[config.mk]
export PLATFORM = asap7
export DESIGN_NAME = a_rom_read
export DESIGN_NICKNAME = d
export VERILOG_FILES = /design/src/rtl/a_rom_read.sv
export SDC_FILE = /design/constraint.sdc
export NUM_CORES = 1
export LEC_CHECK = 0
export ABC_AREA = 1
export ABC_CLOCK_PERIOD_IN_PS = 240
export BUFFER_PORTS_ARGS = -buffer_cell BUFx3_ASAP7_75t_R
export CORE_ASPECT_RATIO = 0.7
export CORE_MARGIN = 1.2
export CORE_UTILIZATION = 25
export CORNER = TC
export CTS_CLUSTER_DIAMETER = 5
export DETAILED_ROUTE_END_ITERATION = 10
export PLACE_DENSITY = 0.56
export SYNTH_ARGS = -nofsm -noshare
export SYNTH_HDL_FRONTEND = slang
export SYNTH_SLANG_ARGS = --single-unit
[constraint.sdc]
# times in ps, capacitances in fF
create_clock -name clk -period 240 [get_ports clk]
set_clock_uncertainty 15 [all_clocks]
set_input_delay 12 -clock clk [delete_from_list [all_inputs] [get_ports clk]]
set_output_delay 12 -clock clk [all_outputs]
set_load 1 [all_outputs]
[src/rtl/a_rom_read.sv]
// a_rom_read: streams the packed 8x4 coefficient matrix A out of a 16-word
// memory, two 7-bit coefficients per word, column-major, tagged with row/col.
// Optional build macro A_READ_LOOP_EN: wrap from the last word back to word 0
// and keep streaming forever (DONE never entered).
module a_rom_read #(
    parameter int unsigned COEF_W = 7,
    parameter int unsigned ADDR_W = 4,
    parameter int unsigned WORDS  = 16
) (
    input  logic                clk,
    input  logic                rst,
    input  logic                aload_done,
    input  logic                start,
    output logic                rd_en,
    output logic [ADDR_W-1:0]   rd_addr,
    input  logic [2*COEF_W-1:0] rd_data,
    output logic [COEF_W-1:0]   coef_out,
    output logic [2:0]          coef_row,
    output logic [1:0]          coef_col,
    output logic                coef_valid,
    input  logic                coef_ready,
    output logic                busy,
    output logic                done
);

    localparam int unsigned DATA_W = 2 * COEF_W;
    localparam int unsigned ROW_W  = 3;
    localparam int unsigned COL_W  = 2;
    localparam int unsigned P_W    = ROW_W - 1;
    localparam logic [ADDR_W-1:0] LAST_ADDR = ADDR_W'(WORDS - 1);

    typedef enum logic [2:0] {
        S_IDLE,
        S_FETCH,
        S_CAPTURE,
        S_EMIT_HI,
        S_EMIT_LO,
        S_DONE
    } state_e;

    state_e              state_q, state_d;
    logic [ADDR_W-1:0]   addr_q, addr_d;
    logic [DATA_W-1:0]   hold_q, hold_d;
    logic                lo_q, lo_d;
    logic                rd_en_q, rd_en_d;
    logic                valid_q, valid_d;
    logic                busy_q, busy_d;
    logic                done_q, done_d;
    logic                xfer;
    logic                go;

    assign xfer = valid_q && coef_ready;
    assign go   = start && aload_done;

    // Next-state, datapath and registered-output decode
    always_comb begin
        state_d = state_q;
        addr_d  = addr_q;
        hold_d  = hold_q;
        lo_d    = lo_q;

        case (state_q)
            S_IDLE: begin
                if (go) begin
                    addr_d  = '0;
                    state_d = S_FETCH;
                end
            end
            S_FETCH: begin
                state_d = S_CAPTURE;
            end
            S_CAPTURE: begin
                hold_d  = rd_data;
                lo_d    = 1'b0;
                state_d = S_EMIT_HI;
            end
            S_EMIT_HI: begin
                // Shift the low coefficient into the output half of the hold register
                if (xfer) begin
                    hold_d  = {hold_q[COEF_W-1:0], COEF_W'(0)};
                    lo_d    = 1'b1;
                    state_d = S_EMIT_LO;
                end
            end
            S_EMIT_LO: begin
                if (xfer) begin
                    if (addr_q == LAST_ADDR) begin
`ifdef A_READ_LOOP_EN
                        addr_d  = '0;
                        state_d = S_FETCH;
`else
                        state_d = S_DONE;
`endif
                    end else begin
                        addr_d  = addr_q + ADDR_W'(1);
                        state_d = S_FETCH;
                    end
                end
            end
            S_DONE: begin
                if (go) begin
                    addr_d  = '0;
                    state_d = S_FETCH;
                end
            end
            default: begin
                state_d = S_IDLE;
            end
        endcase

        rd_en_d = (state_d == S_FETCH);
        valid_d = (state_d == S_EMIT_HI) || (state_d == S_EMIT_LO);
        busy_d  = (state_d == S_FETCH) || (state_d == S_CAPTURE) ||
                  (state_d == S_EMIT_HI) || (state_d == S_EMIT_LO);
        done_d  = (state_d == S_DONE);
    end

    // State and output registers with synchronous reset
    always_ff @(posedge clk) begin
        if (rst) begin
            state_q <= S_IDLE;
            addr_q  <= '0;
            hold_q  <= '0;
            lo_q    <= 1'b0;
            rd_en_q <= 1'b0;
            valid_q <= 1'b0;
            busy_q  <= 1'b0;
            done_q  <= 1'b0;
        end else begin
            state_q <= state_d;
            addr_q  <= addr_d;
            hold_q  <= hold_d;
            lo_q    <= lo_d;
            rd_en_q <= rd_en_d;
            valid_q <= valid_d;
            busy_q  <= busy_d;
            done_q  <= done_d;
        end
    end

    // Row/col come straight from the word address: row = {p, half}, col = a[3:2]
    assign rd_en      = rd_en_q;
    assign rd_addr    = addr_q;
    assign coef_out   = hold_q[DATA_W-1:COEF_W];
    assign coef_row   = {addr_q[P_W-1:0], lo_q};
    assign coef_col   = addr_q[P_W +: COL_W];
    assign coef_valid = valid_q;
    assign busy       = busy_q;
    assign done       = done_q;

endmodule

## Word level (Yosys, flattened, before mapping)

Index checks and enable logic that the tools add are counted.

- Memory bits (read-only): 0
- Register bits: 26
- Memory bits (writable): 0
- Latch bits: 0
- Output and inout bits: 20
- Word-level logic and storage cells: 49
- Memories: 0

- Reductions and logical operators: 12
- Magnitude comparators: 0
- Div/mod/pow operators: 0
- Bitwise logic cells: 0
- Equal/unequal tests: 15
- Shift-type cells: 0
- Multiplexer cells: 13
- Multipliers: 0
- Add/sub/neg operators: 1

Operator list:

| operator | number |
|---|---|
| $pmux 14 s2 | 1 |
| $pmux 3 s5 | 1 |
| $mux 14 | 1 |
| $eq 3x2->1 const B | 4 |
| $eq 3x3->1 const B | 4 |
| $mux 3 | 4 |
| $mux 4 | 3 |
| $pmux 4 s2 | 1 |
| $eq 3x1->1 const B | 2 |
| $ne 2x2->1 const B | 3 |
| $add 4x1->4 const B | 1 |
| $eq 4x4->1 const B | 1 |
| $logic_or 1x1->1 | 4 |
| $reduce_and 4->1 | 1 |
| $reduce_bool 2->1 | 2 |
| $logic_not 3->1 | 1 |
| $logic_and 1x1->1 | 2 |
| $ne 2x1->1 const B | 1 |
| $pmux 1 s2 | 1 |
| $reduce_and 2->1 | 1 |
| $reduce_or 2->1 | 1 |
| $mux 1 | 1 |

## Longest topological paths before layout

Gate-level depths: netlist of run 1.

- Depth in word-level cells: 8
- Mapped depth: 9

## Worst setup path before layout of run 1

No wires, ideal clock.

- Kind: reg-to-reg
- Start: register addr_q[0], in the netlist rd_addr[0]
- End: register addr_q[1], in the netlist rd_addr[1]
- Buffers on the path: 0
- Arrival: 207.8 ps
- Clock period less this slack: 242.9 ps
- Slack: -2.9 ps
- Cell stages (with the launch flop): 9
- Cell sequence: DFFHQNx1 > NOR2x2 > NAND2x1 > NOR2x1 > NOR2x2 > NOR2x2 > NOR2x2 > NOR2x2 > NOR2x2

- Word-level cells in the longest chain between the ends: 4

RTL lines:

| item | line | RTL |
|---|---|---|
| start: declaration | 42 | `logic [ADDR_W-1:0] addr_q, addr_d;` |
| start signal: assignment | 131 | `addr_q <= addr_d;` |
| $add 4x1->4 | 95 | `addr_d = addr_q + ADDR_W'(1);` |
| $mux 4 | 87 | `if (addr_q == LAST_ADDR) begin` |
| $mux 4 | 86 | `if (xfer) begin` |
| $pmux 4 s2 | 62 | `case (state_q)` |

Parallel ways exist; a longest one is shown, timed or not. The select of a mux whose other input is x is not followed.
A chain may end at the register's enable or synchronous reset.

## Worst setup path after layout of run 1

- Start: register state_q[1]
- End: register hold_q[6]

- Word-level cells in the longest chain between the ends: 3

RTL lines:

| item | line | RTL |
|---|---|---|
| start: declaration | 41 | `state_e state_q, state_d;` |
| start signal: assignment | 130 | `state_q <= state_d;` |
| $eq 3x2->1 | 62 |  |
| $ne 2x2->1 (no source line) / $reduce_bool 2->1 (equally long branches) | - |  |
| $reduce_and 2->1 (no source line) | - |  |
| end signal: assignment | 132 | `hold_q <= hold_d;` |
| end: declaration | 43 | `logic [DATA_W-1:0] hold_q, hold_d;` |

Parallel ways exist; a longest one is shown, timed or not.

==> results, run 1 <==
- The required time of the critical path is between 200 and 300 ps.
- After detailed routing, the number of remaining DRC violations is 0.
- The largest buffer count on any clock path is 2.
- Setup repair after global routing could not meet its margin everywhere.
- Ranked by total cell area, the synthesized netlist is headed by DFFHQNx1, AOI21x1, NAND2x1, NOR2x1, NOR2x2.
- The initialized floorplan defines 29 standard-cell rows.
- The share of layout cells above drive strength 1 is between 50% and 60%.
- The wire length of the first global-routing pass is 750 µm.
- The endpoint type of the worst setup path is a flip-flop.
- The count of buffers added on input and output ports is 38.
- After synthesis, the most frequently instantiated cells are DFFHQNx1, INVx1, NAND2x1.
- In the synthesized netlist the dominant register cell turns out to be DFFHQNx1.
- The proportion of netlist area held by the largest area contributor is approximately a third.
- The most frequently used cell type in the post-synthesis netlist is DFFHQNx1.
- In this run the horizontal extent of the chip is ~14 µm.
- 0 antenna diodes ended up in the layout.
- The number of non-filler instances in the completed layout is 327.
- The setup-violating endpoint count in the final report is 0.
- The number of nets in the synthesized netlist is 201.
- The post-synthesis instance total is between 150 and 200.
- In the final design database the tool counted just under 300 nets.
- The average instance in the mapped netlist occupies 0.126 µm².
- The die is 10.4 µm tall.
- Clock-pin slew was measured on the worst setup and hold paths at 29 ps.
- The worst hold margin is about 2.4 ps.
- The total via count in the routed design is 1,636.
- The die covers between 100 and 150 µm².
- The clock latency reported for the late side of the worst-skew pair is 56 ps.
- The sum of net half-perimeters after detailed placement is 342 µm.
- Global routing finished with a remaining overflow of 0.
- At the worst endpoint, the arrival time is 271 ps.
- After the first detailed-routing iteration, the DRC count stood at 17.
- After synthesis, the netlist uses 27 different library cells.
- The layout overhead on the synthesized area is 38.9%.
- Routability-driven placement finished with a final weighted congestion of 0.493.
- The number of CTS-inserted buffers is 3.
- The leakage dissipation is 0.0314 µW.
- The remaining max-slew budget at the tightest pin is roughly three quarters.
- The max-capacitance violation count is 0.
- Across every metal layer, demand over resource in global routing totals ~4%.
- The synthesized design contains 26 register bits.
- The maximum number of pins on one net before global-route repair is 15.
- The layout has roughly 460 filler cells.
- The critical path is of the flip-flop to flip-flop type.
- The first detailed-routing pass ran for 2 iterations.
- The total power is 361 µW.
- The detail route stage leaves a number of antenna-violating nets equal to 0.
- The power per unit of standard cell area is ~11,000 nW/µm².
- Along the worst path, the maximum fanout reaches 13.
- The peak clock frequency supported by timing is 4270 MHz.
- The post-synthesis instance area is 23.0 µm².
- The final critical delay including setup and external delays is 234 ps.
- TritonCTS built the clock tree.
- The post-detailed-route wirelength per cell is 1.40 µm.
- The area of all placed cells without fillers is around 32 µm².
- 39 I/O pins were placed.
- The cell chosen for the clock root is BUFx4.
- The worst min-delay path category is input pin to flip-flop.
- The floorplan step defined a core boundary enclosing 89.2 µm².
- The number of global-route vias before repair is 1,635.
- The placed standard-cell area is roughly 27 µm².
- The actual slew at the worst max-slew pin is 84.4 ps.
- The initial standard-cell utilization of the core is 25.8%.
- The worst ir drop on vdd is 2110 µV.
- The share of synthesized flip-flops with an asynchronous set or reset is 0%.
- The post-detailed-route via-to-cell ratio is roughly 5.0.
- In this run the number of H-tree levels came out at 1.
- The register area share after synthesis is approximately 33%.
- Counting tap cells, the placed design contains a total of 270 instances.
- The count of clock tree sinks is 26.
- STA classifies the critical path startpoint as a flip-flop.
- For this run, the number of Yosys warnings is 1.
- The post-route clock period utilization is approximately 98%.
- The biggest area consumer among synthesized cells is DFFHQNx1.
- The final routed wirelength across all metal layers is 458 µm.
- The flow ran to the end, and the final reports show no timing, DRC or antenna violations.
- Cells fill 35.8% of the core in the end.
- The count of pins over their slew limit is 0.
- The final count of hold timing violations was 0.
repair_timing:
action | CTS | global route
pin swaps | 0 | 6
endpoints found under the hold margin | 21 | 0
endpoints found under the setup margin | 2 | 13
setup buffers | 0 | 10
hold buffers | 43 | 0
resized for setup | 1 | 4
final timing paths:
kind / start / endpoint / depth (start not counted) / slack (ps)
hold / removal: rst / hold_q[8]$_SDFFE_PP0P_ / 5 / 2
hold reg to reg: hold_q[8]$_SDFFE_PP0P_ / hold_q[8]$_SDFFE_PP0P_ / 2 / 51
setup reg to reg: state_q[1]$_SDFF_PP0_ / hold_q[6]$_SDFFE_PP0P_ / 7 / 6
setup / recovery: state_q[1]$_SDFF_PP0_ / hold_q[6]$_SDFFE_PP0P_ / 7 / 6
report_power, final:
| part | internal, µW | leakage, µW | switching, µW |
|---|---|---|---|
| sequential | 148 | 0.00581 | 5.88 |
| combinational | 64.4 | 0.0251 | 71.6 |
| clock | 30.5 | 0.000495 | 40.6 |
layer usage:
layer | wire length, µm | share of wire [%] | GRT usage (%)
M7 | 0 | 0 | 0
M6 | 0 | 0 | 0
M5 | 23 | 5.0 | 1.33
M4 | 27 | 5.9 | 1.69
M3 | 181 | 40 | 6.48
M2 | 225 | 49 | 10.2
registers in the layout, summed over array words and instances, names as in the netlist:
register    flops
rd_en           1
hold_q         14
done            1
coef_valid      1
rd_addr         4
lo_q            1
state_q         3
busy            1
placed cells by master (no fill, tap or decap), drive strengths merged, types with 2 or more instances in the layout:
master,instances
AOI21,16
AND2,2
AOI22,7
NAND2,23
NOR2,26
OAI21,3
AO21,8
NOR3,2
INV,33
NAND3,5
BUF,106
DFFHQN,26
OA21,9
critical path, cell delays in order, from the launching register on:
cell      delay (ps)
DFFHQNx1          56
BUFx6f            29
INVx8             10
NAND2x2           10
AO21x2            45
BUFx4f            33
AOI22x1           17
NOR2x1            12
through the flow:
stage	TNS (ps)	worst slack, ps
after floorplan	-1.41	-1.41
after global placement	-0.580	-0.430
after detailed placement	-0.0595	-0.0512
after CTS	0	0.353
after global routing	-9.99	-3.61
final	0	5.84
cells by family (layout without fill, tap and decap cells):
family | after synthesis | count (layout) | share of synthesized area, %
flops | 26 | 26 | 33.0
compound gates | 44 | 44 | 22.0
simple gates | 60 | 60 | 29.2
buf+inv | 52 | 139 | 15.9
final cells by class:
class                      instances  area [µm²]  area share (%)
sequential                        26        7.60            23.8
tap                               58        1.69            5.30
inverter                          33        1.72            5.39
multi-input combinational        104        11.9            37.2
timing repair buffer             102        8.62            27.0
clock buffer                       4       0.423            1.32
Note: power is estimated with default switching activity, not from simulation.
==> run 2: changes to the inputs <==
- CORE_MARGIN: 1.2 -> 1
==> run 2 against run 1 <==
Sequential share of layout area rose by 0.30 points. Clock power fell by 1%. Critical path depth rose by 1. Wire length fell by 2.8%. Final area fell by 1.4%. Non-clock buffer count fell by 3.
==> results, run 2 (synthesis gave the netlist of run 1 again) <==
- The critical path data arrival time is 265 ps.
- Clock tree synthesis inserted a total of 3 buffers.
- Walking the worst path, the cells encountered are BUFx3 > NOR2x2 > NAND2x2 > NOR2x2 > NOR2x2 > NOR2x2 > NOR2x2 > NOR2x2.
- The worst register-to-register path begins at state_q[2]$_SDFF_PP0_.
- The worst ir drop on vdd is around 2600 µV.
- The total number of H-tree levels is 1.
- The cell chosen for the clock root is BUFx4.
- The number of remaining DRC errors is 0.
- The slowest stage of the critical path is the DFFHQNx1 cell.
- The top register by number of flip-flops is hold_q.
- The endpoint identified for the worst register-to-register timing path is rd_addr[1]$_SDFFE_PP0P_.
- The standard-cell row count is 29.
- The repair_antennas step left the layout with diodes totalling 0.
- The overall fraction of global-route tracks in use is 4.14%.
- The maximum net fanout on the critical path is 5.
- Leaving out fill and tap cells, the most frequent cells in the layout are BUFx3, BUFx2, DFFHQNx1.
- By startpoint and endpoint, the worst setup path is classified as flip-flop to flip-flop.
- CTS saw 26 sinks.
- With fillers left out, the area of the finished cells amounts to ~31 µm².
- The total grt overflow is 0.
- The later pin in the worst-skew pair is clocked with a latency of 56 ps.
- Post-CTS repair changed the size of 0 cells.
- In this design, the stage delay of the slowest critical-path cell is about 72 ps.
- The power per unit of standard cell area is 11,200 nW/µm².
- The count of pins over their slew limit is 0.
- Summed over all layers, the routed wires come to 445 µm.
- The number of non-filler instances in the completed layout is roughly 330.
- The number of flip-flops under the largest register name is 14.
- The final estimated routing congestion in global placement is 0.516.
- In this design, the critical path's most frequently occurring cell is NOR2x2.
- The net count of the finished layout is approximately 290.
- The post-route clock period utilization is 97.7%.
- STA puts the critical path data required time at roughly 270 ps.
- The wire length of the first global-routing pass is 723 µm.
- The count of routing violations after the opening detailed-route iteration is 14.
- The remaining antenna violation count is 0.
- The worst setup path endpoint is rd_addr[1]$_SDFFE_PP0P_.
- In this run the tightest slew margin relative to its limit is 73.4%.
- The overall die height is 10.0 µm.
- The total via count in the routed design is between 1,500 and 2,000.
- The max-capacitance violation count is 0.
- The TritonCTS clock tree is built.
- The layout overhead on the synthesized area is 36.9%.
- The startpoint of the most critical setup path is state_q[2]$_SDFF_PP0_.
- Once routing completed, OpenROAD measured the worst setup slack at ~5.5 ps.
- The floorplan step set the die width to around 13 µm.
- The setup check on the worst reg-to-reg path leaves a slack of 5 ps.
- The launching element type of the critical path is a flip-flop.
- The tightest min-delay check is of the input pin to flip-flop type.
- The worst reg-to-reg path cell count is 8.
- The post-detailed-route wirelength per cell is around 1.4 µm.
- 39 I/O pins were placed.
- No sink is reached through more buffers than the 2 on the longest clock path.
- The core outline area is around 90 µm².
- Dividing the detail-routed via count by the number of cells gives slightly above 5.
- The final count of hold timing violations came to 0.
- The setup-violating endpoint count in the final report is 0.
- The flow ran to the end, and the final reports show no timing, DRC or antenna violations.
- OpenSTA, run right after detailed placement, puts the worst setup slack at -0.890 ps.
- Summed over all failing endpoints, the final setup total negative slack is 0 ps.
- The leakage dissipation is ~0.030 µW.
- The leading cell type in the layout, fill and taps excluded is BUFx3.
- The register clock-pin slew on the reported worst setup and hold paths is 28 ps.
- Of the cells placed in the final design, the portion with a size suffix greater than 1 is 51.3%.
- Setup repair after global routing could not meet its margin everywhere.
- For the pin with the worst max-slew slack, the measured transition is 85.0 ps.
- The number of placed instances, taps included is 270.
- The count of buffers added on input and output ports is 38.
- For this configuration, the core starts out at a cell density of approximately a quarter.
- The number of global-route vias before repair is 1,658.
- The area of the die is 135 µm².
- In this run the cell area measured after placement is 27.2 µm².
- The final critical delay including setup and external delays is 235 ps.
- Cells fill between 30% and 40% of the core in the end.
- Based on the critical path, the design can be clocked at up to 4260 MHz.
- Detailed placement ended at an HPWL of 334 µm.
- The first detailed-routing pass took 2 iterations.
- STA classifies the critical path endpoint as a flip-flop.
- The maximum number of pins on one net before global-route repair is 15.
run 2: per-stage QoR:
| stage | hold slack, ps | power [µW] |
|---|---|---|
| floorplan | 3.59 | 255 |
| global placement | 20.4 | 273 |
| detailed placement | 20.8 | 273 |
| CTS | 1.20 | 352 |
| global route | 7.74 | 365 |
| finish | 7.20 | 353 |
run 2: timing repair:
item	4_1_cts	5_1_grt
hold endpoints to repair	20	0
setup endpoints to repair	0	11
hold buffers	43	0
setup buffers	0	7
run 2: worst min-delay path by stage:
stage                     startpoint                endpoint  slack (ps)  cells past startpoint
final                     coef_ready   coef_valid$_SDFF_PP0_           7                      5
after global routing      coef_ready   coef_valid$_SDFF_PP0_           8                      5
after detailed placement  rd_data[3]  hold_q[3]$_SDFFE_PP0P_          21                      3
after CTS                 coef_ready   coef_valid$_SDFF_PP0_           1                      5
after global placement    rd_data[3]  hold_q[3]$_SDFFE_PP0P_          20                      3
after floorplan           rd_data[0]  hold_q[0]$_SDFFE_PP0P_           4                      2
run 2: layout make-up:
type	count	area, µm²
fill	442	57.8
sequential	26	7.58
clock buffer	4	0.423
multi-input combinational	105	11.8
timing repair buffer	99	8.21
inverter	33	1.72
tap	58	1.69
run 2: worst max-delay path: cells and delay by family (launching register included):
family | cells | cell delay [ps]
flops | 1 | 72
buf+inv | 1 | 34
simple gates | 7 | 103
run 2: metal layers:
layer / vias up / wire (µm) / track usage (%)
M1: 725 / - / -
M6: 0 / 0 / 0
M5: 0 / 20 / 1.02
M4: 24 / 34 / 2.14
M3: 61 / 175 / 6.97
M2: 850 / 215 / 10.2
M7: - / 0 / 0
run 2: power breakdown:
part | leakage [µW] | switching, µW | total [µW] | internal [µW]
logic | 0.0242 | 69.6 | 129 | 59.3
clock network | 0.000495 | 39.7 | 70.2 | 30.5
registers | 0.00576 | 6.06 | 154 | 148
total | 0.0304 | 115 | 353 | 237
